--- src/rtl/scd_pkg.sv ---
// scd_pkg: shared types and the SCAD arithmetic helper for the shift-count
// datapath. Optional build macro used by the block: SCD_SATURATE_EN.
package scd_pkg;

  // SCAD operation codes as decoded from the control field.
  typedef enum logic [2:0] {
    OP_ADD = 3'd0,  // A + B
    OP_SUB = 3'd1,  // A - B  (A + ~B + 1)
    OP_INC = 3'd2,  // A + 1
    OP_DEC = 3'd3,  // A - 1  (A + all-ones)
    OP_A   = 3'd4,  // pass A
    OP_B   = 3'd5,  // pass B
    OP_OR  = 3'd6,  // A | B
    OP_AND = 3'd7   // A & B
  } scad_op_t;

  // Shift-loop sequencer states.
  typedef enum logic [1:0] {
    IDLE = 2'd0,
    RUN  = 2'd1,
    FIN  = 2'd2
  } scd_state_t;

  // Widest datapath the helper supports.
  localparam int SCD_MAX_W = 16;

  // Width-generic SCAD evaluation on zero-extended operands. Only the low
  // w bits of a and b are looked at. The return value is {cry0, result}
  // packed at width w+1 (carry in bit w); all bits above w are zero.
  // Logic ops never produce a carry.
  function automatic logic [16:0] scad_compute(input logic [15:0] a,
                                               input logic [15:0] b,
                                               input scad_op_t    op,
                                               input int unsigned w);
    logic [16:0] mask;
    logic [16:0] x;
    logic [16:0] y;
    logic [16:0] cin;
    logic [16:0] s;
    mask = (17'd1 << w) - 17'd1;
    x    = {1'b0, a} & mask;
    y    = '0;
    cin  = '0;
    s    = '0;
    case (op)
      OP_ADD: begin
        y = {1'b0, b} & mask;
        s = x + y + cin;
      end
      OP_SUB: begin
        y   = {1'b0, ~b} & mask;
        cin = 17'd1;
        s   = x + y + cin;
      end
      OP_INC: begin
        cin = 17'd1;
        s   = x + y + cin;
      end
      OP_DEC: begin
        y = mask;
        s = x + y + cin;
      end
      OP_A:    s = x;
      OP_B:    s = {1'b0, b} & mask;
      OP_OR:   s = (x | {1'b0, b}) & mask;
      OP_AND:  s = (x & {1'b0, b}) & mask;
      default: s = '0;
    endcase
    return s;
  endfunction

endpackage

--- src/rtl/scd_if.sv ---
// scd_if: control/status bundle between the EBOX control decode (master)
// and the shift-count datapath (slave). Adds ovf when SCD_SATURATE_EN is
// defined.
//
// Handshake: the master pulses start for one cycle while busy is low. The
// slave raises busy for every RUN cycle; each cycle that busy, step_en is
// high and abort is low is one accepted shift, flagged by shift_strb in
// that same cycle. done pulses for exactly one cycle when the loop ends
// (normally, by abort or by stall error). start while the loop is active
// is ignored.
interface scd_if #(parameter int W = 10);
  import scd_pkg::*;

  // master -> slave
  logic [W-1:0] scada;
  logic [W-1:0] scadb;
  logic [2:0]   scad_op;
  logic         ld_fe;
  logic         ld_sc;
  logic         start;
  logic         step_en;
  logic         abort;

  // slave -> master
  logic [W-1:0] scad;
  logic         scad_eq0;
  logic         scad_sign;
  logic         cry0;
  logic [W-1:0] fe;
  logic [W-1:0] sc;
  logic         fe_sign;
  logic         sc_sign;
  logic         sc_ge_limit;
  logic         busy;
  logic         shift_strb;
  logic         done;
  logic         stall_err;
`ifdef SCD_SATURATE_EN
  logic         ovf;
`endif
  scd_state_t   dbg_state;

  modport master (
    output scada, scadb, scad_op, ld_fe, ld_sc, start, step_en, abort,
    input  scad, scad_eq0, scad_sign, cry0, fe, sc, fe_sign, sc_sign,
           sc_ge_limit, busy, shift_strb, done, stall_err,
`ifdef SCD_SATURATE_EN
           ovf,
`endif
           dbg_state
  );

  modport slave (
    input  scada, scadb, scad_op, ld_fe, ld_sc, start, step_en, abort,
    output scad, scad_eq0, scad_sign, cry0, fe, sc, fe_sign, sc_sign,
           sc_ge_limit, busy, shift_strb, done, stall_err,
`ifdef SCD_SATURATE_EN
           ovf,
`endif
           dbg_state
  );

endinterface

--- src/rtl/scd_alu.sv ---
// scd_alu: purely combinational W-bit SCAD adder/logic unit.
// With SCD_SATURATE_EN defined, arithmetic ops clamp to the signed range on
// overflow and report it on o_ovf; cry0 always reflects the raw add.
module scd_alu
  import scd_pkg::*;
#(
  parameter int W = 10
) (
  input  logic [W-1:0] i_a,
  input  logic [W-1:0] i_b,
  input  scad_op_t     i_op,
  output logic [W-1:0] o_result,
  output logic         o_cry0
`ifdef SCD_SATURATE_EN
  ,
  output logic         o_ovf
`endif
);

  logic [16:0]  w_raw;
  logic [W-1:0] w_sum;

  // Raw wrapped result with the carry packed just above it.
  always_comb begin
    w_raw = scad_compute(16'(i_a), 16'(i_b), i_op, W);
  end

  assign w_sum  = W'(w_raw);
  assign o_cry0 = 1'(w_raw >> W);

`ifdef SCD_SATURATE_EN
  logic [W-1:0] w_y;
  logic         w_arith;
  logic         w_ovf;

  // Effective second adder operand, used only to judge signed overflow.
  always_comb begin
    w_y     = '0;
    w_arith = 1'b1;
    case (i_op)
      OP_ADD:  w_y = i_b;
      OP_SUB:  w_y = ~i_b;
      OP_INC:  w_y = '0;
      OP_DEC:  w_y = '1;
      default: w_arith = 1'b0;
    endcase
  end

  // Like-signed operands producing an opposite-signed sum is an overflow.
  assign w_ovf    = w_arith && (i_a[W-1] == w_y[W-1]) && (w_sum[W-1] != i_a[W-1]);
  assign o_ovf    = w_ovf;
  assign o_result = !w_ovf    ? w_sum :
                    i_a[W-1]  ? {1'b1, {(W-1){1'b0}}} :
                                {1'b0, {(W-1){1'b1}}};
`else
  assign o_result = w_sum;
`endif

endmodule

--- src/rtl/scd_counter.sv ---
// scd_counter: parametrised SCAD unit feeding the FE and SC registers, plus
// a shift-loop sequencer that counts SC down with one shift strobe per step.
// Optional build macro: SCD_SATURATE_EN (saturating arithmetic + ovf).
module scd_counter
  import scd_pkg::*;
#(
  parameter int W         = 10,
  parameter int LIMIT     = 36,
  parameter int STALL_MAX = 0
) (
  input  logic  clk,
  input  logic  CROBAR,
  scd_if.slave  bus
);

  // Counter just wide enough to hold STALL_MAX.
  localparam int CW = (STALL_MAX > 0) ? $clog2(STALL_MAX + 1) : 1;

  logic [W-1:0]  w_scad;
  logic          w_cry0;
`ifdef SCD_SATURATE_EN
  logic          w_ovf;
`endif
  logic          w_sc_zero;
  logic          w_sc_one;
  logic          w_strb;
  logic [CW-1:0] w_stall_next;
  logic          w_stall_hit;

  logic [W-1:0]  r_fe;
  logic [W-1:0]  r_sc;
  scd_state_t    r_state;
  logic          r_busy;
  logic          r_done;
  logic [CW-1:0] r_stall_cnt;
  logic          r_stall_err;

  scd_alu #(.W(W)) u_alu (
    .i_a      (bus.scada),
    .i_b      (bus.scadb),
    .i_op     (scad_op_t'(bus.scad_op)),
    .o_result (w_scad),
    .o_cry0   (w_cry0)
`ifdef SCD_SATURATE_EN
    ,
    .o_ovf    (w_ovf)
`endif
  );

  assign w_sc_zero    = (r_sc == '0);
  assign w_sc_one     = (r_sc == W'(1));
  // Abort wins over step_en, so an aborting cycle never strobes.
  assign w_strb       = (r_state == RUN) && bus.step_en && !bus.abort;
  assign w_stall_next = (&r_stall_cnt) ? r_stall_cnt : r_stall_cnt + CW'(1);
  assign w_stall_hit  = (STALL_MAX != 0) && (w_stall_next >= CW'(STALL_MAX));

  // FE follows ld_fe unconditionally, including while the loop runs.
  always_ff @(posedge clk or posedge CROBAR) begin
    if (CROBAR) begin
      r_fe <= '0;
    end else if (bus.ld_fe) begin
      r_fe <= w_scad;
    end
  end

  // Sequencer; owns SC while in RUN so ld_sc only lands outside RUN.
  always_ff @(posedge clk or posedge CROBAR) begin
    if (CROBAR) begin
      r_sc        <= '0;
      r_state     <= IDLE;
      r_busy      <= 1'b0;
      r_done      <= 1'b0;
      r_stall_cnt <= '0;
      r_stall_err <= 1'b0;
    end else begin
      r_done <= 1'b0;
      case (r_state)
        IDLE: begin
          if (bus.ld_sc) begin
            r_sc <= w_scad;
          end
          if (bus.start) begin
            r_stall_err <= 1'b0;
            r_stall_cnt <= '0;
            // Negative or zero count: nothing to shift, finish at once.
            if (r_sc[W-1] || w_sc_zero) begin
              r_state <= FIN;
              r_done  <= 1'b1;
            end else begin
              r_state <= RUN;
              r_busy  <= 1'b1;
            end
          end
        end
        RUN: begin
          if (bus.abort) begin
            r_state     <= FIN;
            r_busy      <= 1'b0;
            r_done      <= 1'b1;
            r_stall_cnt <= '0;
          end else if (bus.step_en) begin
            r_sc        <= r_sc - W'(1);
            r_stall_cnt <= '0;
            if (w_sc_one) begin
              r_state <= FIN;
              r_busy  <= 1'b0;
              r_done  <= 1'b1;
            end
          end else if (w_stall_hit) begin
            r_stall_err <= 1'b1;
            r_state     <= FIN;
            r_busy      <= 1'b0;
            r_done      <= 1'b1;
            r_stall_cnt <= '0;
          end else begin
            r_stall_cnt <= w_stall_next;
          end
        end
        FIN: begin
          if (bus.ld_sc) begin
            r_sc <= w_scad;
          end
          r_state <= IDLE;
        end
        default: begin
          r_state <= IDLE;
          r_busy  <= 1'b0;
        end
      endcase
    end
  end

  assign bus.scad        = w_scad;
  assign bus.scad_eq0    = (w_scad == '0);
  assign bus.scad_sign   = w_scad[W-1];
  assign bus.cry0        = w_cry0;
`ifdef SCD_SATURATE_EN
  assign bus.ovf         = w_ovf;
`endif
  assign bus.fe          = r_fe;
  assign bus.sc          = r_sc;
  assign bus.fe_sign     = r_fe[W-1];
  assign bus.sc_sign     = r_sc[W-1];
  assign bus.sc_ge_limit = !r_sc[W-1] && (r_sc >= W'(LIMIT));
  assign bus.busy        = r_busy;
  assign bus.shift_strb  = w_strb;
  assign bus.done        = r_done;
  assign bus.stall_err   = r_stall_err;
  assign bus.dbg_state   = r_state;

endmodule

--- src/flat_wrapper.sv ---
// flat-port wrapper written by rule: the top's interface ports become plain ports
module scd_counter_flat import scd_pkg::*;
#(
  parameter int W         = 10,
  parameter int LIMIT     = 36,
  parameter int STALL_MAX = 0
)
  (clk, CROBAR, bus_scada, bus_scadb, bus_scad_op, bus_ld_fe, bus_ld_sc, bus_start, bus_step_en, bus_abort, bus_scad, bus_scad_eq0, bus_scad_sign, bus_cry0, bus_fe, bus_sc, bus_fe_sign, bus_sc_sign, bus_sc_ge_limit, bus_busy, bus_shift_strb, bus_done, bus_stall_err, bus_dbg_state);
  scd_if #(.W(W)) bus_i ();
  input  logic clk;
  input  logic CROBAR;
  input wire logic [$bits(bus_i.scada)-1:0] bus_scada;
  input wire logic [$bits(bus_i.scadb)-1:0] bus_scadb;
  input wire logic [$bits(bus_i.scad_op)-1:0] bus_scad_op;
  input wire logic [$bits(bus_i.ld_fe)-1:0] bus_ld_fe;
  input wire logic [$bits(bus_i.ld_sc)-1:0] bus_ld_sc;
  input wire logic [$bits(bus_i.start)-1:0] bus_start;
  input wire logic [$bits(bus_i.step_en)-1:0] bus_step_en;
  input wire logic [$bits(bus_i.abort)-1:0] bus_abort;
  output wire logic [$bits(bus_i.scad)-1:0] bus_scad;
  output wire logic [$bits(bus_i.scad_eq0)-1:0] bus_scad_eq0;
  output wire logic [$bits(bus_i.scad_sign)-1:0] bus_scad_sign;
  output wire logic [$bits(bus_i.cry0)-1:0] bus_cry0;
  output wire logic [$bits(bus_i.fe)-1:0] bus_fe;
  output wire logic [$bits(bus_i.sc)-1:0] bus_sc;
  output wire logic [$bits(bus_i.fe_sign)-1:0] bus_fe_sign;
  output wire logic [$bits(bus_i.sc_sign)-1:0] bus_sc_sign;
  output wire logic [$bits(bus_i.sc_ge_limit)-1:0] bus_sc_ge_limit;
  output wire logic [$bits(bus_i.busy)-1:0] bus_busy;
  output wire logic [$bits(bus_i.shift_strb)-1:0] bus_shift_strb;
  output wire logic [$bits(bus_i.done)-1:0] bus_done;
  output wire logic [$bits(bus_i.stall_err)-1:0] bus_stall_err;
  output wire logic [$bits(bus_i.dbg_state)-1:0] bus_dbg_state;
  assign bus_i.scada = bus_scada;
  assign bus_i.scadb = bus_scadb;
  assign bus_i.scad_op = bus_scad_op;
  assign bus_i.ld_fe = bus_ld_fe;
  assign bus_i.ld_sc = bus_ld_sc;
  assign bus_i.start = bus_start;
  assign bus_i.step_en = bus_step_en;
  assign bus_i.abort = bus_abort;
  assign bus_scad = bus_i.scad;
  assign bus_scad_eq0 = bus_i.scad_eq0;
  assign bus_scad_sign = bus_i.scad_sign;
  assign bus_cry0 = bus_i.cry0;
  assign bus_fe = bus_i.fe;
  assign bus_sc = bus_i.sc;
  assign bus_fe_sign = bus_i.fe_sign;
  assign bus_sc_sign = bus_i.sc_sign;
  assign bus_sc_ge_limit = bus_i.sc_ge_limit;
  assign bus_busy = bus_i.busy;
  assign bus_shift_strb = bus_i.shift_strb;
  assign bus_done = bus_i.done;
  assign bus_stall_err = bus_i.stall_err;
  assign bus_dbg_state = bus_i.dbg_state;
  scd_counter #(.W(W), .LIMIT(LIMIT), .STALL_MAX(STALL_MAX)) u_core (.clk(clk), .CROBAR(CROBAR), .bus(bus_i));
endmodule
--- config.mk ---
export PLATFORM = asap7
export DESIGN_NAME = scd_counter_flat
export DESIGN_NICKNAME = d
export VERILOG_FILES = /design/src/rtl/scd_pkg.sv /design/src/rtl/scd_if.sv /design/src/rtl/scd_alu.sv /design/src/rtl/scd_counter.sv /design/src/flat_wrapper.sv
export SDC_FILE = /design/constraint.sdc
export NUM_CORES = 1
export LEC_CHECK = 0
export BUFFER_PORTS_ARGS = -buffer_cell BUFx2_ASAP7_75t_R
export CAP_MARGIN = 15
export CORE_ASPECT_RATIO = 0.9
export CORE_MARGIN = 1
export CORE_UTILIZATION = 54
export CORNER = TC
export CTS_CLUSTER_SIZE = 8
export DETAILED_ROUTE_END_ITERATION = 7
export PLACE_DENSITY = 0.79
export SYNTH_ARGS = -nofsm -noshare
export SYNTH_HDL_FRONTEND = slang
export SYNTH_SLANG_ARGS = --single-unit
--- constraint.sdc ---
# times in ps, capacitances in fF
create_clock -name clk -period 630 [get_ports clk]
set_clock_uncertainty 10 [all_clocks]
set_input_delay 0 -clock clk [delete_from_list [all_inputs] [get_ports clk]]
set_output_delay 0 -clock clk [all_outputs]
set_load 2 [all_outputs]
==> results by group, run 1 <==
Finish
  • Nets: 523
  • Filler cells: 489
  • Layout cell share with drive strength beyond 1: 39.01%
  • Area growth, synth to finish: 15.61%
  • Diode count: 0

Timing
  • Worst slew pin tran: 201.7 ps
  • Final hold viol count: 8
  • RSZ-0062 raised after global routing: false
  • FMAX: 2.062 GHz
  • Max-slew violation count: 0
  • Tmin final: 485.0 ps
  • Slew margin rel.: 36.96%
  • Final Cycle Share: 76.99%
  • WHS: -1.235 ps
  • # setup viols final: 0
  • TNS Setup: 0 ps

GRT
  • Largest net degree at the start of global routing: 27
  • GRT overflow: 0
  • Vias in the first global route: 3,618
  • First-pass GRT wire length: 1.622 mm
  • GRT Util Overall: 9.654%
  • M2 Usage GRT: 22.12%
  • Grt M3 use: 20.43%
  • M4 usage: 1.942%
  • GRT busiest layer: M2

Power
  • Leak Pwr: 35.53 nW
  • Pwr/cell area: 5299 nW/µm²
  • VDD IR max: 2.618 mV

Clock network
  • # clock sinks: 24
  • CTS tree: done
  • # resized after CTS: 0
  • Skew-Pair Late Insertion Delay: 52 ps
  • Clock root buffer: BUFx2
  • CTS max path bufs: 2
  • CTS buffer count: 3
  • CTS H-Tree Depth: 1
  • Worst-path clk slew: 45 ps

Setup path
  • Crit Path Class: in2out
  • WP buf/inv: 5
  • Crit path DAT: 475 ps
  • Critical path required time: 620 ps
  • Critical-path cell list: BUFx2 -> BUFx2 -> AND2x2 -> FAx1 -> INVx1 -> MAJx2 -> AO221x1 -> AND2x2 -> MAJx2 -> MAJx2 -> FAx1 -> INVx1 -> FAx1 -> AO21x1 -> AO32x1 -> AOI211x1 -> AND5x2 -> BUFx2
  • Largest stage delay, worst path: 41 ps
  • R2R setup slack: 269 ps
  • Endpoint type of the worst setup path: primary output
  • Crit-path max FO: 4
  • Slowest cell on crit path: FAx1
  • CP top delay family: adder cells
  • CP Launch Type: primary input

Logic synthesis
  • Adder-Cell Fraction of Synth Area: 5.899%
  • Syn_area_per_cell: 0.1158 µm²
  • Cell taking the most area after synthesis: DFFASRHQNx1
  • Largest family of logic cells by synthesized area: compound AO/OA/AOI/OAI gates
  • Post-synthesis compound-gate area fraction: 32.65%
  • Post-synthesis xor/xnor area fraction: 4.858%
  • Cells after Synth: 399
  • Unique masters post-synth: 44
  • Synth Flop Type: DFFASRHQNx1
  • Top cells by area, synth: DFFASRHQNx1, AO21x1, INVx1
  • Simple-gate area share of the yosys netlist: 25.68%
  • Synth warn: 1
  • Leading cell type by number of instances after synthesis: INVx1
  • Post-synth design cell area: 46.22 µm²
  • Ys async rst share: 100.0%
  • Post-synth top cells: INVx1, AO21x1, AND2x2
  • Post-synth top area share: 19.68%
  • Flops & latches, synth: 24
  • Sequential share of the synthesized area: 19.68%

Die
  • Die ar.: 126.6 µm²
  • Row cnt: 32
  • Initial core utilization: 55.04%
  • Die extent in x: 11.75 µm
  • Die Y: 10.78 µm
  • I/O pin total: 72
  • Core box area: 83.98 µm²

Route
  • Post-route ant nets: 0
  • DR WL/cell: 1.820 µm
  • DRC: 0
  • Violation count after the first detailed-routing iteration: 112
  • Detailed-route via count: 3,948
  • Detailed Routing Iterations Pass 1: 4
  • Via-per-instance ratio: 7.165
  • WL final: 1.003 mm

Placed design
  • RD Place Congestion: 0.5167
  • Post-DP HPWL: 794.6 µm
  • I/O Buffers: 70

Min path
  • Worst min-delay path category: in2async

Run status
  • Status: complete, but fails checks
  • Failing checks: negative hold slack

Flow run
  • Max Cap Viol: 0
tightest hold or removal path: stages:
cell and delay (ps):
BUFx2 15, BUFx2 17, INVx1 78
area by class of cell:
class	count	area (µm²)	area share (%)
Clock buffer	3	0.2187	0.4093
Clock inverter	1	0.07290	0.1364
Inverter	61	2.726	5.102
Multi-Input combinational cell	285	31.93	59.75
Sequential cell	24	9.098	17.03
Tap cell	64	1.866	3.492
Tie cell	25	1.094	2.046
Timing Repair Buffer	88	6.430	12.03
placed cells by master (no fill, tap or decap), types with 2 or more instances in the layout:
cell type / count
AND5x1: 2
BUFx2: 90
OR3x1: 14
TIEHIx1: 24
AOI211x1: 4
NOR2x1: 16
OA22x2: 2
AND4x1: 9
OA222x2: 3
XNOR2x2: 13
AO21x1: 41
AO22x1: 11
OR2x2: 4
MAJx2: 13
AND3x1: 20
NAND2x1: 22
AOI221x1: 5
AO221x1: 6
NAND3x1: 2
FAx1: 5
OAI21x1: 7
NOR3x2: 2
INVx1: 59
AO32x1: 5
OR4x1: 3
AOI21x1: 12
AOI22x1: 2
OA21x2: 20
AND2x2: 25
DFFASRHQNx1: 24
OA211x2: 9
routing by layer:
layer	vias up	wire length (µm)	share of wire [%]
M1	1535	-	-
M2	2126	359	36
M3	255	503	50
M4	32	113	11
M5	0	26	2.6
M6	0	0	0
M7	-	0	0
path summary, 6_finish.rpt:
path                                                     startpoint                           end  cells past startpoint
worst max-delay path                                   bus_scadb[0]                  bus_scad_eq0                     18
worst min-delay path                                         CROBAR  u_core.bus.fe[5]$_DFFE_PP0P_                      3
worst max register to register  u_core.bus.dbg_state[0]$_DFFE_PP0P_  u_core.bus.sc[2]$_DFFE_PP0P_                      6
worst min register to register          u_core.bus.busy$_DFFE_PP0P_   u_core.bus.busy$_DFFE_PP0P_                      1
max in group asynchronous                                    CROBAR  u_core.bus.sc[4]$_DFFE_PP0P_                      3
min in group clk                                          bus_abort   u_core.bus.busy$_DFFE_PP0P_                      5
cell families after synthesis:
family	after synthesis
AO/OA/AOI/OAI	130
AND/OR/NAND/NOR	123
buffers and inverters	88
flip-flops	24
adder cells (fa/ha/maj)	18
XOR/XNOR	14
other	2
sequential cells by signal, summed over array words and instances (netlist names):
name,count
u_core.bus.done,1
u_core.bus.sc,10
u_core.bus.dbg_state,2
u_core.bus.fe,10
u_core.bus.busy,1
repair_timing:
action | 4_1_cts | 5_1_grt
hold buffers | 17 | 0
hold endpoints to repair | 41 | 0
setup buffers | 0 | 0
where the power goes:
group / leakage, nW / internal, W / switching (W)
combinational: 31.0 / 0.0000826 / 0.0000982
sequential: 4.29 / 0.0000650 / 0.0000171
clock: 0.281 / 0.00000565 / 0.0000145
total: 35.5 / 0.000153 / 0.000130
metrics by stage:
stage	setup slack (ps)	area, µm²	util (%)	cells	total power (W)
6_report	145.0	53.44	63.63	551	0.0002832
5_1_grt	126.0	53.44	63.63	551	0.0002944
4_1_cts	143.4	53.44	63.63	551	0.0002834
3_5_place_dp	139.4	51.90	61.81	530	0.0002609
3_3_place_gp	149.6	51.90	61.81	530	0.0002584
2_1_floorplan	184.1	47.22	-	422	0.0002223
Note: power is estimated with default switching activity, not from simulation.
==> inputs of run 2 (changes only) <==
- CORE_UTILIZATION: 54 -> 52
- PLACE_DENSITY: 0.79 -> 0.8
- clock period: 630 -> 410 ps (I/O delays scaled with it)
==> results by group, run 2 (synthesis results as in run 1) <==
Finish
  • Nets: 567 (+8.4%)
  • Most common cell after layout, fill and taps aside: BUFx2
  • Area growth, synth to finish: 26.81%
  • Layout cell share with drive strength beyond 1: 45.01% (+6.0 points)
  • Diode count: 0 (unchanged)
  • Most frequent cells in the layout: BUFx2, INVx1, BUFx3, AO21x1
  • Filler cells: 438 (-10%)

Clock network
  • CTS tree: done
  • CTS buffer count: 3 (unchanged)
  • # clock sinks: 24 (unchanged)
  • Worst-path clk slew: 44 ps (about the same)
  • CTS H-Tree Depth: 1 (unchanged)
  • CTS max path bufs: 2 (unchanged)
  • Skew-Pair Late Insertion Delay: 51 ps (about the same)
  • Clock root buffer: BUFx2

Die
  • Die extent in x: 11.94 µm (+1.6%)
  • Core box area: 85.38 µm² (+1.7%)
  • I/O pin total: 72 (unchanged)
  • Die ar.: 130.6 µm² (+3.2%)
  • Initial core utilization: 54.13% (-0.90 points)
  • Row cnt: 32 (unchanged)
  • Die Y: 10.94 µm (+1.5%)

Setup path
  • Crit path DAT: 432 ps (-43 ps)
  • CP Launch Type: primary input
  • Endpoint type of the worst setup path: primary output
  • Reg2Reg Depth: 6 (unchanged)
  • Critical path required time: 400 ps (-220 ps)
  • RR Endpoint: u_core.bus.sc[2]$_DFFE_PP0P_
  • R2R setup slack: 102 ps (-167 ps)
  • Crit-path max FO: 2 (-2)
  • Reg-to-reg startpoint: u_core.bus.dbg_state[0]$_DFFE_PP0P_
  • Crit Path Class: in2out

Timing
  • Final hold viol count: 0 (-8)
  • Tmin final: 442.2 ps
  • RSZ-0062 raised after global routing: true
  • Final worst slack: -32.18 ps (-177.1 ps)
  • WHS: 0.07092 ps (+1.306 ps)
  • Final Cycle Share: 107.8%
  • Max-slew violation count: 0 (unchanged)
  • Slew margin rel.: 36.89% (-0.079 points)
  • FMAX: 2.262 GHz
  • Worst slew pin tran: 202.0 ps (+0.2515 ps)
  • # setup viols final: 5 (+5)

Power
  • Leak Pwr: 42.66 nW (+20%)
  • VDD IR max: 4.067 mV (+55%)
  • Pwr/cell area: 7871 nW/µm² (+49%)

Route
  • WL final: 1.053 mm (+5.0%)
  • DR WL/cell: 1.770 µm (-2.8%)
  • Detailed-route via count: 4,142 (+4.9%)
  • DRC: 0 (unchanged)
  • Violation count after the first detailed-routing iteration: 90 (-20%)
  • Via-per-instance ratio: 6.961 (-2.8%)
  • Post-route ant nets: 0 (unchanged)
  • Detailed Routing Iterations Pass 1: 4 (unchanged)

Placed design
  • I/O Buffers: 70 (unchanged)
  • RD Place Congestion: 0.5598 (+8.3%)
  • Post-DP HPWL: 852.2 µm (+7.2%)
  • Dpl ws: -57.40 ps (-196.8 ps)

Run status
  • Status: complete, but fails checks
  • Failing checks: negative setup slack

Min path
  • Worst min-delay path category: in2async

GRT
  • Largest net degree at the start of global routing: 27 (unchanged)
  • First-pass GRT wire length: 1.729 mm (+6.6%)
  • GRT overflow: 0 (unchanged)
  • GRT Util Overall: 9.845% (+0.19 points)
  • Vias in the first global route: 3,948 (+9.1%)

Flow run
  • Max Cap Viol: 0 (unchanged)
-- run 2: layer usage --
| metal | global-route usage (%) | wire length [µm] | part of all wire (%) |
|---|---|---|---|
| M2 | 21.99 | 368 | 35 |
| M3 | 21.25 | 532 | 51 |
| M4 | 1.919 | 121 | 11 |
| M5 | 2.354 | 31 | 2.9 |
| M6 | 0 | 0 | 0 |
| M7 | 0 | 0 | 0 |
-- run 2: how the worst max path moves through the flow --
stage	from	end	slack, ps	cells past startpoint
floorplan	bus_scada[0]	u_core.bus.sc[9]$_DFFE_PP0P_	-10	17
global placement	bus_scada[0]	bus_scad_eq0	-54	18
detailed placement	bus_scada[0]	bus_scad_eq0	-57	18
CTS	bus_scada[0]	bus_scad_eq0	-37	18
global route	bus_scada[0]	bus_scad_eq0	-47	18
finish	bus_scada[0]	bus_scad_eq0	-32	18
-- run 2: what timing repair did --
action | 4_1_cts | 5_1_grt
endpoints found under the setup margin | 5 | 8
endpoints found under the hold margin | 41 | 0
pin swaps | 18 | 14
setup buffers | 4 | 2
gates resized for setup | 19 | 12
hold buffers | 15 | 0
-- run 2: critical path: stages --
cell and delay (ps):
BUFx12f 13, INVx8 5, AND2x4 18, FAx1 20, INVx1 20, MAJx2 32
AO221x1 29, AND2x2 22, MAJx2 26, MAJx2 29, FAx1 23, INVx1 19
FAx1 41, AO21x1 24, AO32x1 29, AOI211x1 21, AND5x2 39, BUFx6f 19
-- run 2: final cells by class --
cell class	instances	area, µm²	share of cell area, %
repair buffers	132	11.17	19.05
inverters	61	2.916	4.975
flip-flops and latches	24	9.098	15.52
clock buffers	3	0.2187	0.3731
tie cells	25	1.094	1.866
well taps	64	1.866	3.184
clock inverters	1	0.07290	0.1244
multi-input cells	285	32.18	54.90
-- run 2: power by group --
group | internal [W] | total [W] | switching, W
Sequential | 0.0000999 | 0.000127 | 0.0000267
Clock | 0.00000866 | 0.0000308 | 0.0000221
Combinational | 0.000146 | 0.000304 | 0.000158
Total | 0.000255 | 0.000461 | 0.000207
-- run 2: per-stage QoR --
step | TNS, ps | total power (W) | utilization, % | std cells | instance area, µm²
global placement | -289.9 | 0.0004116 | 65.10 | 570 | 55.58
global route | -186.7 | 0.0004790 | 68.65 | 595 | 58.61
finish | -101.9 | 0.0004613 | 68.65 | 595 | 58.61
detailed placement | -333.5 | 0.0004165 | 65.10 | 570 | 55.58
floorplan | -14.39 | 0.0003419 | - | 422 | 47.40
CTS | -126.9 | 0.0004578 | 67.86 | 593 | 57.94
